--- config.mk ---
export PLATFORM = ihp-sg13g2
export DESIGN_NAME = axis_audio_depacketizer
export DESIGN_NICKNAME = d
export VERILOG_FILES = /design/src/rtl/gf_audio_pkg.sv /design/src/rtl/axis_audio_depacketizer.sv
export SDC_FILE = /design/constraint.sdc
export NUM_CORES = 1
export LEC_CHECK = 0
export ABC_CLOCK_PERIOD_IN_PS = 2360
export BUFFER_PORTS_ARGS = -buffer_cell sg13g2_buf_2
export CELL_PAD_IN_SITES_DETAIL_PLACEMENT = 1
export CELL_PAD_IN_SITES_GLOBAL_PLACEMENT = 1
export CORE_MARGIN = 20
export CORE_UTILIZATION = 40
export CTS_CLUSTER_DIAMETER = 120
export DETAILED_ROUTE_END_ITERATION = 7
export PLACE_DENSITY = 0.7
export SLEW_MARGIN = 30
export SYNTH_ARGS = -nofsm -noshare
export SYNTH_HDL_FRONTEND = slang
export SYNTH_SLANG_ARGS = --single-unit
--- constraint.sdc ---
create_clock -name clk -period 2.36 [get_ports clk]
set_clock_uncertainty 0.2 [all_clocks]
set_input_delay 0 -clock clk [delete_from_list [all_inputs] [get_ports clk]]
set_output_delay 0 -clock clk [all_outputs]
set_load 0.03 [all_outputs]
--- src/rtl/gf_audio_pkg.sv ---
// Shared constants for the gf audio stream: header byte values, header length and
// depacketizer state encodings, also used by axis_dac and the host tooling.
package gf_audio_pkg;

    localparam logic [7:0] MAGIC     = 8'hA5;
    localparam logic [7:0] FORMAT    = 8'h01;
    localparam int         HDR_BYTES = 4;

    typedef enum logic [1:0] {
        ST_HDR     = 2'd0,
        ST_PAYLOAD = 2'd1,
        ST_DROP    = 2'd2
    } depkt_state_t;

endpackage

--- src/rtl/axis_audio_depacketizer.sv ---
// Strips and validates the 4-byte audio header on each UDP payload frame and forwards
// the samples through a single output register; bad frames are dropped whole.
//
// state      | meaning
// -----------+----------------------------------------------------------------
// ST_HDR     | consuming header bytes 0..3 (hdr_idx), nothing forwarded
// ST_PAYLOAD | forwarding samples through the output register until tlast
// ST_DROP    | header rejected, discarding bytes until tlast
module axis_audio_depacketizer
    import gf_audio_pkg::*;
#(
    parameter logic [7:0] MAGIC     = gf_audio_pkg::MAGIC,
    parameter logic [7:0] FORMAT    = gf_audio_pkg::FORMAT,
    parameter int         SEQ_WIDTH = 16,
    parameter int         CNT_WIDTH = 16
) (
    input  logic                 clk,
    input  logic                 rst_n,
    input  logic [7:0]           s_axis_tdata,
    input  logic                 s_axis_tvalid,
    output logic                 s_axis_tready,
    input  logic                 s_axis_tlast,
    input  logic                 s_axis_tuser,
    output logic [7:0]           m_axis_tdata,
    output logic                 m_axis_tvalid,
    input  logic                 m_axis_tready,
    output logic                 m_axis_tlast,
    output logic                 m_axis_tuser,
    output logic [CNT_WIDTH-1:0] stat_frames_ok,
    output logic [CNT_WIDTH-1:0] stat_frames_dropped,
    output logic                 stat_seq_gap
);

    localparam logic [1:0] LAST_HDR_IDX = 2'(HDR_BYTES - 1);

    depkt_state_t         state;
    logic [1:0]           hdr_idx;
    logic [7:0]           seq_hi;
    logic [SEQ_WIDTH-1:0] exp_seq;
    logic [SEQ_WIDTH-1:0] rx_seq;
    logic                 seq_valid;
    logic                 s_fire;
    logic                 hdr_bad;

    function automatic logic [CNT_WIDTH-1:0] sat_inc(input logic [CNT_WIDTH-1:0] v);
        return (&v) ? v : v + 1'b1;
    endfunction

    // Payload can accept whenever the output register is empty or draining this cycle.
    assign s_axis_tready = (state == ST_PAYLOAD) ? (!m_axis_tvalid || m_axis_tready) : 1'b1;
    assign s_fire        = s_axis_tvalid && s_axis_tready;
    assign rx_seq        = SEQ_WIDTH'({seq_hi, s_axis_tdata});
    assign hdr_bad       = ((hdr_idx == 2'd0) && (s_axis_tdata != MAGIC)) ||
                           ((hdr_idx == 2'd1) && (s_axis_tdata != FORMAT));

    always_ff @(posedge clk or negedge rst_n) begin
        if (!rst_n) begin
            state               <= ST_HDR;
            hdr_idx             <= 2'd0;
            seq_hi              <= 8'd0;
            exp_seq             <= '0;
            seq_valid           <= 1'b0;
            m_axis_tdata        <= 8'd0;
            m_axis_tvalid       <= 1'b0;
            m_axis_tlast        <= 1'b0;
            m_axis_tuser        <= 1'b0;
            stat_frames_ok      <= '0;
            stat_frames_dropped <= '0;
            stat_seq_gap        <= 1'b0;
        end else begin
            stat_seq_gap <= 1'b0;
            if (m_axis_tready) begin
                m_axis_tvalid <= 1'b0;
            end

            case (state)
                ST_HDR: begin
                    if (s_fire) begin
                        if (hdr_bad) begin
                            hdr_idx <= 2'd0;
                            if (s_axis_tlast) begin
                                stat_frames_dropped <= sat_inc(stat_frames_dropped);
                            end else begin
                                state <= ST_DROP;
                            end
                        end else if (hdr_idx == LAST_HDR_IDX) begin
                            hdr_idx      <= 2'd0;
                            stat_seq_gap <= seq_valid && (rx_seq != exp_seq);
                            exp_seq      <= rx_seq + 1'b1;
                            seq_valid    <= 1'b1;
                            if (s_axis_tlast) begin
                                stat_frames_ok <= sat_inc(stat_frames_ok);
                            end else begin
                                state <= ST_PAYLOAD;
                            end
                        end else if (s_axis_tlast) begin
                            hdr_idx             <= 2'd0;
                            stat_frames_dropped <= sat_inc(stat_frames_dropped);
                        end else begin
                            if (hdr_idx == 2'd2) begin
                                seq_hi <= s_axis_tdata;
                            end
                            hdr_idx <= hdr_idx + 2'd1;
                        end
                    end
                end

                ST_PAYLOAD: begin
                    if (s_fire) begin
                        m_axis_tdata  <= s_axis_tdata;
                        m_axis_tlast  <= s_axis_tlast;
                        m_axis_tuser  <= s_axis_tuser;
                        m_axis_tvalid <= 1'b1;
                        if (s_axis_tlast) begin
                            state <= ST_HDR;
                            if (s_axis_tuser) begin
                                stat_frames_dropped <= sat_inc(stat_frames_dropped);
                            end else begin
                                stat_frames_ok <= sat_inc(stat_frames_ok);
                            end
                        end
                    end
                end

                ST_DROP: begin
                    if (s_fire && s_axis_tlast) begin
                        state               <= ST_HDR;
                        stat_frames_dropped <= sat_inc(stat_frames_dropped);
                    end
                end

                default: begin
                    state   <= ST_HDR;
                    hdr_idx <= 2'd0;
                end
            endcase
        end
    end

endmodule

--- ihp-sg13g2_excerpts/config.mk ---
# Excerpt of ihp-sg13g2/config.mk
# The design's config.mk overrides what is set with ?=.
export DONT_USE_CELLS += \
sg13g2_lgcp_1 \
sg13g2_sighold \
sg13g2_slgcp_1 \
sg13g2_dfrbp_2
export CORE_MARGIN ?= 17.5
export PLACE_DENSITY ?= 0.65
export MIN_ROUTING_LAYER    ?= Metal2
export MAX_ROUTING_LAYER    ?= Metal5
--- ihp-sg13g2_excerpts/tech.lef ---
# Excerpt of ihp-sg13g2/lef/sg13g2_tech.lef
LAYER Metal2
  TYPE ROUTING ;
  DIRECTION VERTICAL ;
  PITCH 0.48 ;
  WIDTH 0.20 ;
END Metal2
LAYER Metal3
  TYPE ROUTING ;
  DIRECTION HORIZONTAL ;
  PITCH 0.42 ;
  WIDTH 0.20 ;
END Metal3
LAYER Metal4
  TYPE ROUTING ;
  DIRECTION VERTICAL ;
  PITCH 0.48 ;
  WIDTH 0.20 ;
END Metal4
LAYER Metal5
  TYPE ROUTING ;
  DIRECTION HORIZONTAL ;
  PITCH 0.42 ;
  WIDTH 0.20 ;
END Metal5
# Excerpt of ihp-sg13g2/lef/sg13g2_stdcell.lef
SITE CoreSite
  CLASS CORE ;
  SIZE 0.48 BY 3.78 ;
END CoreSite
--- ihp-sg13g2_excerpts/setRC.tcl ---
# Excerpt of ihp-sg13g2/setRC.tcl
# Resistance in kohm and capacitance in pF, per um of wire. Final timing uses extracted values instead.
set_layer_rc -layer Metal2 -resistance 2.53519E-03 -capacitance 1.69121E-04
set_layer_rc -layer Metal3 -resistance 1.54329E-03 -capacitance 1.82832E-04
set_layer_rc -layer Metal4 -resistance 6.31424E-04 -capacitance 1.66454E-04
set_layer_rc -layer Metal5 -resistance 6.84051E-04 -capacitance 8.57431E-05
set_wire_rc -signal -resistance 2.07259E-03 -capacitance 1.73072E-04
set_wire_rc -clock -resistance 2.48603E-03 -capacitance 1.44812E-04
--- ihp-sg13g2_excerpts/cells.lib ---
/* Excerpt of the cell library that the flow read, with its values unchanged. Cells: for some kinds
   of gate, the type with the most total area after synthesis of the first run. Some cells of the
   worst setup path after layout of the first run are included. Delay tables are given for some arcs
   of that path, cut to the rows and columns near its slews and loads. Of an arc's conditions, only
   those that set its delay on the path are kept. Other cells, attributes and tables are omitted. */
/* ihp-sg13g2/lib/sg13g2_stdcell_typ_1p20V_25C.lib */
library (sg13g2_stdcell_typ_1p20V_25C) {
  delay_model : table_lookup;
  capacitive_load_unit (1,pf);
  leakage_power_unit : "1pW";
  time_unit : "1ns";
  voltage_unit : "1V";
  input_threshold_pct_fall : 50;
  input_threshold_pct_rise : 50;
  nom_temperature : 25;
  nom_voltage : 1.2;
  output_threshold_pct_fall : 50;
  output_threshold_pct_rise : 50;
  slew_lower_threshold_pct_fall : 20;
  slew_lower_threshold_pct_rise : 20;
  slew_upper_threshold_pct_fall : 80;
  slew_upper_threshold_pct_rise : 80;
  operating_conditions (sg13g2_stdcell_typ_1p20V_25C) {
    process : 1;
    temperature : 25;
    voltage : 1.2;
  }
  lu_table_template (TIMING_DELAY_7x7ds1) {
    variable_1 : input_net_transition;
    variable_2 : total_output_net_capacitance;
  }
  cell (sg13g2_and4_1) {
    area : 14.5152;
    pin (X) {
      direction : "output";
      function : "(A*B*C*D)";
      max_capacitance : 0.3;
      timing () {
        related_pin : "A";
        timing_sense : positive_unate;
        timing_type : combinational;
        cell_rise (TIMING_DELAY_7x7ds1) {
          index_1 ("0.0966, 0.174");
          index_2 ("0.001, 0.0234");
          values ( \
            "0.14386, 0.227413", \
            "0.168425, 0.252895" \
          );
        }
      }
    }
    pin (A) {
      direction : "input";
      capacitance : 0.00236977;
    }
    pin (B) {
      direction : "input";
      capacitance : 0.00249579;
    }
    pin (C) {
      direction : "input";
      capacitance : 0.00249119;
    }
    pin (D) {
      direction : "input";
      capacitance : 0.00249915;
    }
  }
  cell (sg13g2_dfrbpq_1) {
    area : 48.9888;
    cell_leakage_power : 510.516;
    pin (Q) {
      direction : "output";
      function : "IQ";
      max_capacitance : 0.3;
      timing () {
        related_pin : "CLK";
        timing_sense : non_unate;
        timing_type : rising_edge;
        cell_rise (TIMING_DELAY_7x7ds1) {
          index_1 ("0.0186, 0.0966");
          index_2 ("0.0234, 0.039, 0.0648");
          values ( \
            "0.221556, 0.264872, 0.336742", \
            "0.259702, 0.303134, 0.374646" \
          );
        }
      }
    }
    pin (CLK) {
      direction : "input";
      capacitance : 0.00276968;
    }
    pin (D) {
      direction : "input";
      capacitance : 0.00141962;
    }
    pin (RESET_B) {
      direction : "input";
      capacitance : 0.00508666;
    }
    ff (IQ,IQN) {
      clear : "RESET_B'";
      clocked_on : "CLK";
      next_state : "D";
    }
  }
  cell (sg13g2_mux2_1) {
    area : 18.144;
    cell_leakage_power : 246.339;
    pin (X) {
      direction : "output";
      function : "(!S*A0)+(S*A1)";
      max_capacitance : 0.3;
      timing () {
        related_pin : "S";
        timing_sense : negative_unate;
        timing_type : combinational;
        when : "(A0 * !A1)";
        cell_rise (TIMING_DELAY_7x7ds1) {
          index_1 ("0.0966, 0.174");
          index_2 ("0.001, 0.0234, 0.039");
          values ( \
            "0.148863, 0.218209, 0.261906", \
            "0.169573, 0.238893, 0.282511" \
          );
        }
      }
    }
    pin (A0) {
      direction : "input";
      capacitance : 0.00278055;
    }
    pin (A1) {
      direction : "input";
      capacitance : 0.00288461;
    }
    pin (S) {
      direction : "input";
      capacitance : 0.00505031;
    }
  }
  cell (sg13g2_nand2_1) {
    area : 7.2576;
    cell_leakage_power : 81.2456;
    pin (Y) {
      direction : "output";
      function : "!(A*B)";
      max_capacitance : 0.3;
    }
    pin (A) {
      direction : "input";
      capacitance : 0.00288593;
    }
    pin (B) {
      direction : "input";
      capacitance : 0.00297812;
    }
  }
  cell (sg13g2_nand4_1) {
    area : 10.8864;
    pin (Y) {
      direction : "output";
      function : "!(A*B*C*D)";
      max_capacitance : 0.3;
      timing () {
        related_pin : "D";
        timing_sense : negative_unate;
        timing_type : combinational;
        cell_fall (TIMING_DELAY_7x7ds1) {
          index_1 ("0.0966, 0.174, 0.3294, 0.6408");
          index_2 ("0.001, 0.0234, 0.039");
          values ( \
            "0.108794, 0.289985, 0.412895", \
            "0.1265, 0.313436, 0.436884", \
            "0.15249, 0.354015, 0.480567", \
            "0.187634, 0.422377, 0.557601" \
          );
        }
      }
    }
    pin (A) {
      direction : "input";
      capacitance : 0.00287103;
    }
    pin (B) {
      direction : "input";
      capacitance : 0.00301034;
    }
    pin (C) {
      direction : "input";
      capacitance : 0.00302907;
    }
    pin (D) {
      direction : "input";
      capacitance : 0.00299934;
    }
  }
  cell (sg13g2_xnor2_1) {
    area : 14.5152;
    cell_leakage_power : 194.767;
    pin (Y) {
      direction : "output";
      function : "!(A^B)";
      max_capacitance : 0.3;
    }
    pin (A) {
      direction : "input";
      capacitance : 0.00562179;
    }
    pin (B) {
      direction : "input";
      capacitance : 0.00508831;
    }
  }
}
-- The excerpt's cells in the synthesized netlist of the first run
- instances and area (cell type ; number ; total area (µm²)):
    dfrbpq_1 ; 73 ; 3576.2
    xnor2_1 ; 45 ; 653.2
    mux2_1 ; 22 ; 399.2
    nand2_1 ; 46 ; 333.8
    nand4_1 ; 23 ; 250.4
    and4_1 ; 4 ; 58.1
    types not in the excerpt (22) ; 136 ; 1273.5
    all cells ; 349 ; 6544.3

-- Slew, load and delay along the final worst setup path of the first run
Extracted parasitics: loads include the wires, and delays are computed at the effective capacitance, not at the whole load.
- kind: register to register
- clock arrival at the launching flip-flop: 0.3281 ns
- arcs (cell type ; pins ; transitions ; input wire delay (ns) ; slew at the input (ns) ; fanout ; load capacitance (pF) ; arc delay (ns) ; arrival at the output (ns)):
    dfrbpq_1 ; CLK->Q ; rise->rise ; 0.0000 ; 0.0330 ; 6 ; 0.0269 ; 0.2382 ; 0.5663
    and4_1 ; A->X ; rise->rise ; 0.0003 ; 0.1150 ; 4 ; 0.0192 ; 0.2176 ; 0.7842
    nand4_1 ; D->Y ; rise->fall ; 0.0002 ; 0.1013 ; 3 ; 0.0108 ; 0.1891 ; 0.9735
    a221oi_1 ; C1->Y ; fall->rise ; 0.0001 ; 0.1593 ; 7 ; 0.0346 ; 0.3678 ; 1.3414
    nand4_1 ; D->Y ; rise->fall ; 0.0004 ; 0.4803 ; 1 ; 0.0056 ; 0.2147 ; 1.5565
    mux2_1 ; S->X ; fall->rise ; 0.0000 ; 0.1328 ; 1 ; 0.0019 ; 0.1613 ; 1.7178
- arrival time: 1.7179 ns
- data required time: 2.3728 ns
- path slack: 0.6549 ns

==> out/summary.txt, run 1 <==
TIMING
----------------------------------------------------------------------------------------------------
Setup Total Neg Slack                                                                           0 ns
Worst path setup slack after routing                                                        0.655 ns
Final Cycle Share                                                                              0.722
Setup violation total in the final timing report                                                   0
Slew Viols, Final                                                                                  0
Measured slew at the worst slew-check pin                                                   0.480 ns
Max-fanout violation count                                                                         1
Worst relative slew slack                                                                      0.808
Final critical delay including setup and external delays                                     1.71 ns
Maximum frequency from static timing analysis                                                586 MHz
Setup repair after global routing missed its margin                                            false
Final hold violation count                                                                         0

GLOBAL ROUTE
----------------------------------------------------------------------------------------------------
Initial antenna violation count                                                                    0
GRT Overall Usage                                                                             0.0615
Via count of the first global-routing pass                                                      2935
Maximum number of pins on one net before global-route repair                                      17
Sum of overflow across all layers after global routing                                             0
First-pass GRT wire length                                                                   19.7 mm

CRITICAL PATH
----------------------------------------------------------------------------------------------------
Endpoint class of the critical path                                                             flop
CP most frequent cell                                                                        nand4_1
Cell-by-cell listing of the critical path                                               and4_1, nand4_1, a221oi_1, nand4_1, mux2_1
Startpoint-to-endpoint class of the critical path                                       flop to flop
Required time reported for the critical path endpoint                                        2.37 ns
Category of the worst setup path launch point                                                   flop
Crit path max fanout                                                                               7
Peak per-stage delay on the critical path                                                    0.37 ns
Worst path arrival time                                                                      1.72 ns
Critical-path top delay cell                                                                a221oi_1
Worst setup slack for register-to-register paths                                             0.65 ns

CLOCK TREE
----------------------------------------------------------------------------------------------------
Cts bufs inserted                                                                                 17
CTS resizes                                                                                        0
Root buffer cell                                                                               buf_4
Latest clock arrival within the worst-skew pair                                              0.33 ns
Clock Tree Buf Depth                                                                               2
Total setup buffers inserted after CTS                                                             0
Post-cts hold buffer count                                                                        14
TritonCTS sink count                                                                              73
CTS tree                                                                                        done
Clock-pin slew reported for the worst setup and hold paths after clock tree synthesis        0.03 ns
Htree depth                                                                                        4

OUTCOME
----------------------------------------------------------------------------------------------------
Violated checks                                                                         fanout limit
Result of the run                                                                       finished, violations left

SYNTHESIS
----------------------------------------------------------------------------------------------------
Synth Net Count                                                                                  363
Warnings from Yosys                                                                                1
Post-synthesis area per instance                                                           18.8 um^2
Synthesized flop and latch total                                                                  73
Seq/Total Area, Yosys                                                                          0.546
Gate Count Post-Synth                                                                            349
Distinct cell type count after synthesis                                                          28
Total standard cell area after synthesis                                                   6540 um^2

DIE
----------------------------------------------------------------------------------------------------
Initial core utilization                                                                       0.411
Num ports                                                                                         59
Total die area                                                                            28200 um^2
Core Region                                                                               15900 um^2
Well-Tap Cells                                                                                     0
Die height                                                                                    168 um
# rows                                                                                            33
Die Wd                                                                                        168 um

DETAILED ROUTING
----------------------------------------------------------------------------------------------------
Drt pass-1 iters                                                                                   4
DRT Wirelength                                                                               12.1 mm
Vias after detailed routing                                                                     2704
Post-DRT Antenna Nets                                                                              0
Via-per-instance ratio                                                                          6.02
Routed len/inst                                                                              27.0 um
Drc violations                                                                                     0
Initial DRC Count                                                                                 65

PLACED DESIGN
----------------------------------------------------------------------------------------------------
RD Place Congestion                                                                            0.519
Placed wire-length estimate                                                                  9.16 mm
Post-placement worst setup slack                                                            0.674 ns
Cell Count Post-Placement                                                                        411
Input/output buffers                                                                              58

WORST HOLD PATH
----------------------------------------------------------------------------------------------------
Classification of the worst-slack hold path                                             primary input to async pin

FLOW RUN
----------------------------------------------------------------------------------------------------
Max capacitance violation total                                                                    0

POWER AND IR DROP
----------------------------------------------------------------------------------------------------
Pwr per Cell Area                                                                        372 nW/um^2
VDD IR-drop max                                                                              2.62 mV
Static Leakage                                                                              0.516 uW

FINAL LAYOUT
----------------------------------------------------------------------------------------------------
Antenna Diode Count                                                                                0
Non-filler instance count after layout                                                           449
Total Nets Final                                                                                 458
Area growth from synthesis to final layout                                                     17.8%
Share of cells above drive strength 1                                                          0.174

-- area by class of cell --
cell class / instances / area (um^2)
Clock buffer: 17 / 392
Clock inverter: 7 / 38.1
Fill cell: 1056 / 8220
Inverter: 13 / 70.8
Multi-Input combinational cell: 247 / 2730
Sequential cell: 73 / 3580
Timing Repair Buffer: 92 / 902
-- kinds of logic (layout without fill, tap and decap cells) --
kind of cell,Yosys count,after routing,share of synthesized area
AOI/OAI and AO/OA,38,38,0.0574
xor gates and xnor gates,52,52,0.115
buffers and inverters,29,129,0.0363
DFF,73,73,0.546
muxes,22,22,0.0610
and+or+nand+nor,135,135,0.184
-- cells in the final DEF, fill, tap and decap left out --
master          n
a21o_1          1
a21oi_1         2
o21ai_1        26
a22oi_1         6
a21oi_2         1
buf_8          16
nand3b_1        1
nor4_1          3
nor2_1         11
buf_2          59
nor2b_1         3
mux2_1         22
nand4_1        23
buf_4           1
xor2_1          7
and4_1          4
nand2b_1        5
nor3_1          4
nor2b_2         1
nand3_1        22
and2_1          7
buf_1          19
nand2_1        46
xnor2_1        45
dlygate4sd3_1  14
inv_1          20
or3_1           1
a221oi_1        2
dfrbpq_1       73
or2_1           4
-- registers in the layout, indices dropped and copies added (netlist names) --
signal / count
state: 2
exp_seq: 16
m_axis_tlast: 1
stat_seq_gap: 1
seq_hi: 8
hdr_idx: 2
m_axis_tvalid: 1
stat_frames_dropped: 16
m_axis_tdata: 8
seq_valid: 1
m_axis_tuser: 1
stat_frames_ok: 16
-- power by group --
group / switching [uW] / total (uW) / internal [uW]
logic: 132 / 224 / 92.5
registers: 46.0 / 1790 / 1740
clock network: 333 / 852 / 519
-- per-layer routing --
layer	track usage	routed length [um]	vias to the layer above
Metal1	-	-	1456
Metal2	0.158	6740	1224
Metal3	0.0954	5230	24
Metal4	0.000323	130	0
Metal5	0	0	-
-- critical path: cells and delay by family, from the launching register on --
family | cells | cell delay, ns
AOI/OAI and AO/OA | 1 | 0.37
and+or+nand+nor | 3 | 0.62
DFF | 1 | 0.24
muxes | 1 | 0.16
-- synth_stat cells --
library cell,number,area share
buf_1,12,0.013
xnor2_1,45,0.10
nor4_1,3,0.0050
nor3_1,4,0.0055
and4_1,4,0.0089
nor2b_2,1,0.0019
and2_1,7,0.0097
a221oi_1,2,0.0044
dfrbpq_1,73,0.55
nand3_1,22,0.030
nand4_1,23,0.038
buf_2,1,0.0014
nand3b_1,1,0.0019
a21oi_1,2,0.0028
nor2_1,11,0.012
nor2b_1,3,0.0042
a21o_1,1,0.0019
mux2_1,22,0.061
a21oi_2,1,0.0022
xor2_1,7,0.016
inv_1,13,0.011
buf_8,3,0.011
nand2_1,46,0.051
o21ai_1,26,0.036
a22oi_1,6,0.0099
or3_1,1,0.0019
or2_1,4,0.0055
nand2b_1,5,0.0069
-- through the flow --
stage | util | power [uW] | instance area, um^2 | hold WS [ns]
final | 0.484 | 2860 | 7710 | 0.0759
after global routing | 0.484 | 2970 | 7710 | 0.0645
after CTS | 0.484 | 2900 | 7710 | 0.0677
after detailed placement | 0.443 | 2020 | 7050 | 0.0113
after global placement | 0.443 | 2010 | 7050 | 0.00442
after floorplan | - | 1920 | 6540 | -0.115
-- worst paths after layout --
kind                                                       endpoint                                from  cells after the start
worst max-delay path            stat_frames_dropped[10]$_DFFE_PN0P_  stat_frames_dropped[0]$_DFFE_PN0P_                      5
worst min-delay path             stat_frames_dropped[1]$_DFFE_PN0P_                               rst_n                      2
worst max register to register  stat_frames_dropped[10]$_DFFE_PN0P_  stat_frames_dropped[0]$_DFFE_PN0P_                      5
worst min register to register               stat_seq_gap$_DFF_PN0_               seq_valid$_DFFE_PN0P_                      2
max in group asynchronous                     seq_hi[1]$_DFFE_PN0P_                               rst_n                      5
min in group clk                             stat_seq_gap$_DFF_PN0_               seq_valid$_DFFE_PN0P_                      2
No activity file was read; power rests on OpenSTA's default activity.
==> run 2: changes to the inputs <==
--- a/config.mk
+++ b/config.mk
@@ -5,7 +5,7 @@
 export SDC_FILE = /design/constraint.sdc
 export NUM_CORES = 1
 export LEC_CHECK = 0
-export ABC_CLOCK_PERIOD_IN_PS = 2360
+export ABC_CLOCK_PERIOD_IN_PS = 1650
 export BUFFER_PORTS_ARGS = -buffer_cell sg13g2_buf_2
 export CELL_PAD_IN_SITES_DETAIL_PLACEMENT = 1
 export CELL_PAD_IN_SITES_GLOBAL_PLACEMENT = 1
==> constraint.sdc (replaced) <==
create_clock -name clk -period 1.65 [get_ports clk]
set_clock_uncertainty 0.2 [all_clocks]
set_input_delay 0 -clock clk [delete_from_list [all_inputs] [get_ports clk]]
set_output_delay 0 -clock clk [all_outputs]
set_load 0.03 [all_outputs]
==> run 2 against run 1 <==
  * Combinational power rose by 42%
  * The run still ends with fanout limit unresolved
  * Final cell count rose by 3.3%
  * Setup slack got worse by 0.57 ns
==> out/summary.txt, run 2 (same netlist as run 1, synthesis figures left out) <==
OUTCOME
----------------------------------------------------------------------------------------------------
Result of the run                                                                       finished, violations left
Violated checks                                                                         fanout limit

TIMING
----------------------------------------------------------------------------------------------------
Setup Total Neg Slack                                                                           0 ns
Final Cycle Share                                                                              0.947
Slew Viols, Final                                                                                  0
Final critical delay including setup and external delays                                     1.56 ns
Setup repair after global routing missed its margin                                            false
Setup violation total in the final timing report                                                   0
Max-fanout violation count                                                                         1
Maximum frequency from static timing analysis                                                640 MHz
Worst relative slew slack                                                                      0.868
Measured slew at the worst slew-check pin                                                   0.330 ns
Final hold violation count                                                                         0

DIE
----------------------------------------------------------------------------------------------------
Total die area                                                                            28200 um^2
Well-Tap Cells                                                                                     0
# rows                                                                                            33
Die Wd                                                                                        168 um
Die height                                                                                    168 um
Initial core utilization                                                                       0.411
Core Region                                                                               15900 um^2
Num ports                                                                                         59

CRITICAL PATH
----------------------------------------------------------------------------------------------------
Worst path arrival time                                                                      1.58 ns
Endpoint class of the critical path                                                             flop
Timing endpoint of the critical path                                                    state[1]$_DFFE_PN0P_
Required time reported for the critical path endpoint                                        1.66 ns
Register-to-Register Path Depth                                                                    7
Worst setup slack for register-to-register paths                                             0.09 ns
Reg2Reg Capture Point                                                                   state[1]$_DFFE_PN0P_
Startpoint-to-endpoint class of the critical path                                       flop to flop
Category of the worst setup path launch point                                                   flop
Crit path max fanout                                                                               7
Startpoint of the worst-slack reg-to-reg timing path                                    hdr_idx[0]$_DFFE_PN0P_
Start point of the critical path                                                        hdr_idx[0]$_DFFE_PN0P_

DETAILED ROUTING
----------------------------------------------------------------------------------------------------
Post-DRT Antenna Nets                                                                              0
Drt pass-1 iters                                                                                   4
DRT Wirelength                                                                               12.8 mm
Initial DRC Count                                                                                169
Drc violations                                                                                     0
Vias after detailed routing                                                                     2773
Via-per-instance ratio                                                                          5.98
Routed len/inst                                                                              27.5 um

FINAL LAYOUT
----------------------------------------------------------------------------------------------------
Most common cell after layout, fill and taps aside                                          dfrbpq_1
Utilization of the core after routing                                                          0.493
Top Registers                                                                           exp_seq: 16 flops, stat_frames_dropped: 16 flops, stat_frames_ok: 16 flops
Share of cells above drive strength 1                                                          0.190
Most frequent cells in the layout                                                       dfrbpq_1 (72), buf_2 (66), xnor2_1 (45), nand2_1 (45), buf_1 (27)
Fill cell total of the finished layout                                                          1057
Area growth from synthesis to final layout                                                     19.9%
Total Nets Final                                                                                 473
Antenna Diode Count                                                                                0
Area occupied by multi-input gates                                                         2750 um^2
Register area                                                                              3580 um^2
Post-route design area                                                                     7850 um^2

CLOCK TREE
----------------------------------------------------------------------------------------------------
TritonCTS sink count                                                                              73
Clock-pin slew reported for the worst setup and hold paths after clock tree synthesis        0.03 ns
Latest clock arrival within the worst-skew pair                                              0.34 ns
CTS tree                                                                                        done
Cts bufs inserted                                                                                 17
Root buffer cell                                                                               buf_4
Htree depth                                                                                        4
Clock Tree Buf Depth                                                                               2

GLOBAL ROUTE
----------------------------------------------------------------------------------------------------
Initial antenna violation count                                                                    0
Maximum number of pins on one net before global-route repair                                      17
Via count of the first global-routing pass                                                      3009
Sum of overflow across all layers after global routing                                             0
GRT Overall Usage                                                                             0.0640
First-pass GRT wire length                                                                   20.3 mm

POWER AND IR DROP
----------------------------------------------------------------------------------------------------
Pwr per Cell Area                                                                        523 nW/um^2
Static Leakage                                                                              0.507 uW
VDD IR-drop max                                                                              4.48 mV

WORST HOLD PATH
----------------------------------------------------------------------------------------------------
Classification of the worst-slack hold path                                             flop to flop

PLACED DESIGN
----------------------------------------------------------------------------------------------------
Placed wire-length estimate                                                                  9.62 mm
Input/output buffers                                                                              58
DP Area                                                                                    7110 um^2
RD Place Congestion                                                                            0.518

FLOW RUN
----------------------------------------------------------------------------------------------------
Max capacitance violation total                                                                    0

## run 2: cell types whose count changed in the layout (fill, tap and decap cells not counted), sizes merged
| cell | before | now |
|---|---|---|
| buf | 95 | 110 |
## run 2: power by group
group / internal (uW) / switching [uW]
registers: 2490 / 66.6
logic: 134 / 185
clock network: 743 / 482
total: 3370 / 734
## run 2: worst min-delay path by stage
| stage | start | end | slack, ns | cells past startpoint |
|---|---|---|---|---|
| global placement | s_axis_tvalid | state[1]$_DFFE_PN0P_ | 0.007 | 2 |
| CTS | rst_n | stat_frames_dropped[12]$_DFFE_PN0P_ | 0.08 | 2 |
| finish | seq_valid$_DFFE_PN0P_ | stat_seq_gap$_DFF_PN0_ | 0.08 | 2 |
| floorplan | s_axis_tlast | state[1]$_DFFE_PN0P_ | -0.11 | 1 |
| global route | rst_n | stat_frames_dropped[12]$_DFFE_PN0P_ | 0.08 | 2 |
| detailed placement | s_axis_tvalid | state[1]$_DFFE_PN0P_ | 0.004 | 2 |
## run 2: final cells by class
class,count,share of cell area
clock buffers,17,0.0499
clock inverters,7,0.00486
inverters,13,0.00902
multi-input cells,247,0.350
flip-flops and latches,73,0.456
repair buffers,107,0.130
## run 2: critical path, stage by stage, from the launching register on
cell and delay, ns:
dfrbpq_1 0.20, buf_2 0.12, nor2b_1 0.12, a22oi_1 0.08, o21ai_1 0.16, or2_1 0.11
a221oi_1 0.06, dlygate4sd3_1 0.40
## run 2: layer usage
metal	global-route usage	wire [um]	vias to the layer above
Metal1	-	-	1485
Metal2	0.169	7220	1262
Metal3	0.0957	5370	26
Metal4	0	160	0
Metal5	0	0	-
## run 2: repair_timing
action                                  4_1_cts  5_1_grt
endpoints found under the hold margin        61        0
endpoints found under the setup margin        0       15
setup buffers                                 0        7
hold buffers                                 14        0
gates resized for setup                       0        6
## run 2: per-stage QoR
stage | hold WS (ns) | setup WS, ns | cells | total power (uW)
final | 0.0844 | 0.0880 | 464 | 4100
after global routing | 0.0814 | 0.00108 | 464 | 4250
after CTS | 0.0793 | 0.0450 | 457 | 4140
after detailed placement | 0.00423 | 0.0596 | 419 | 2880
after global placement | 0.00743 | 0.135 | 419 | 2880
after floorplan | -0.115 | 0.143 | 349 | 2750
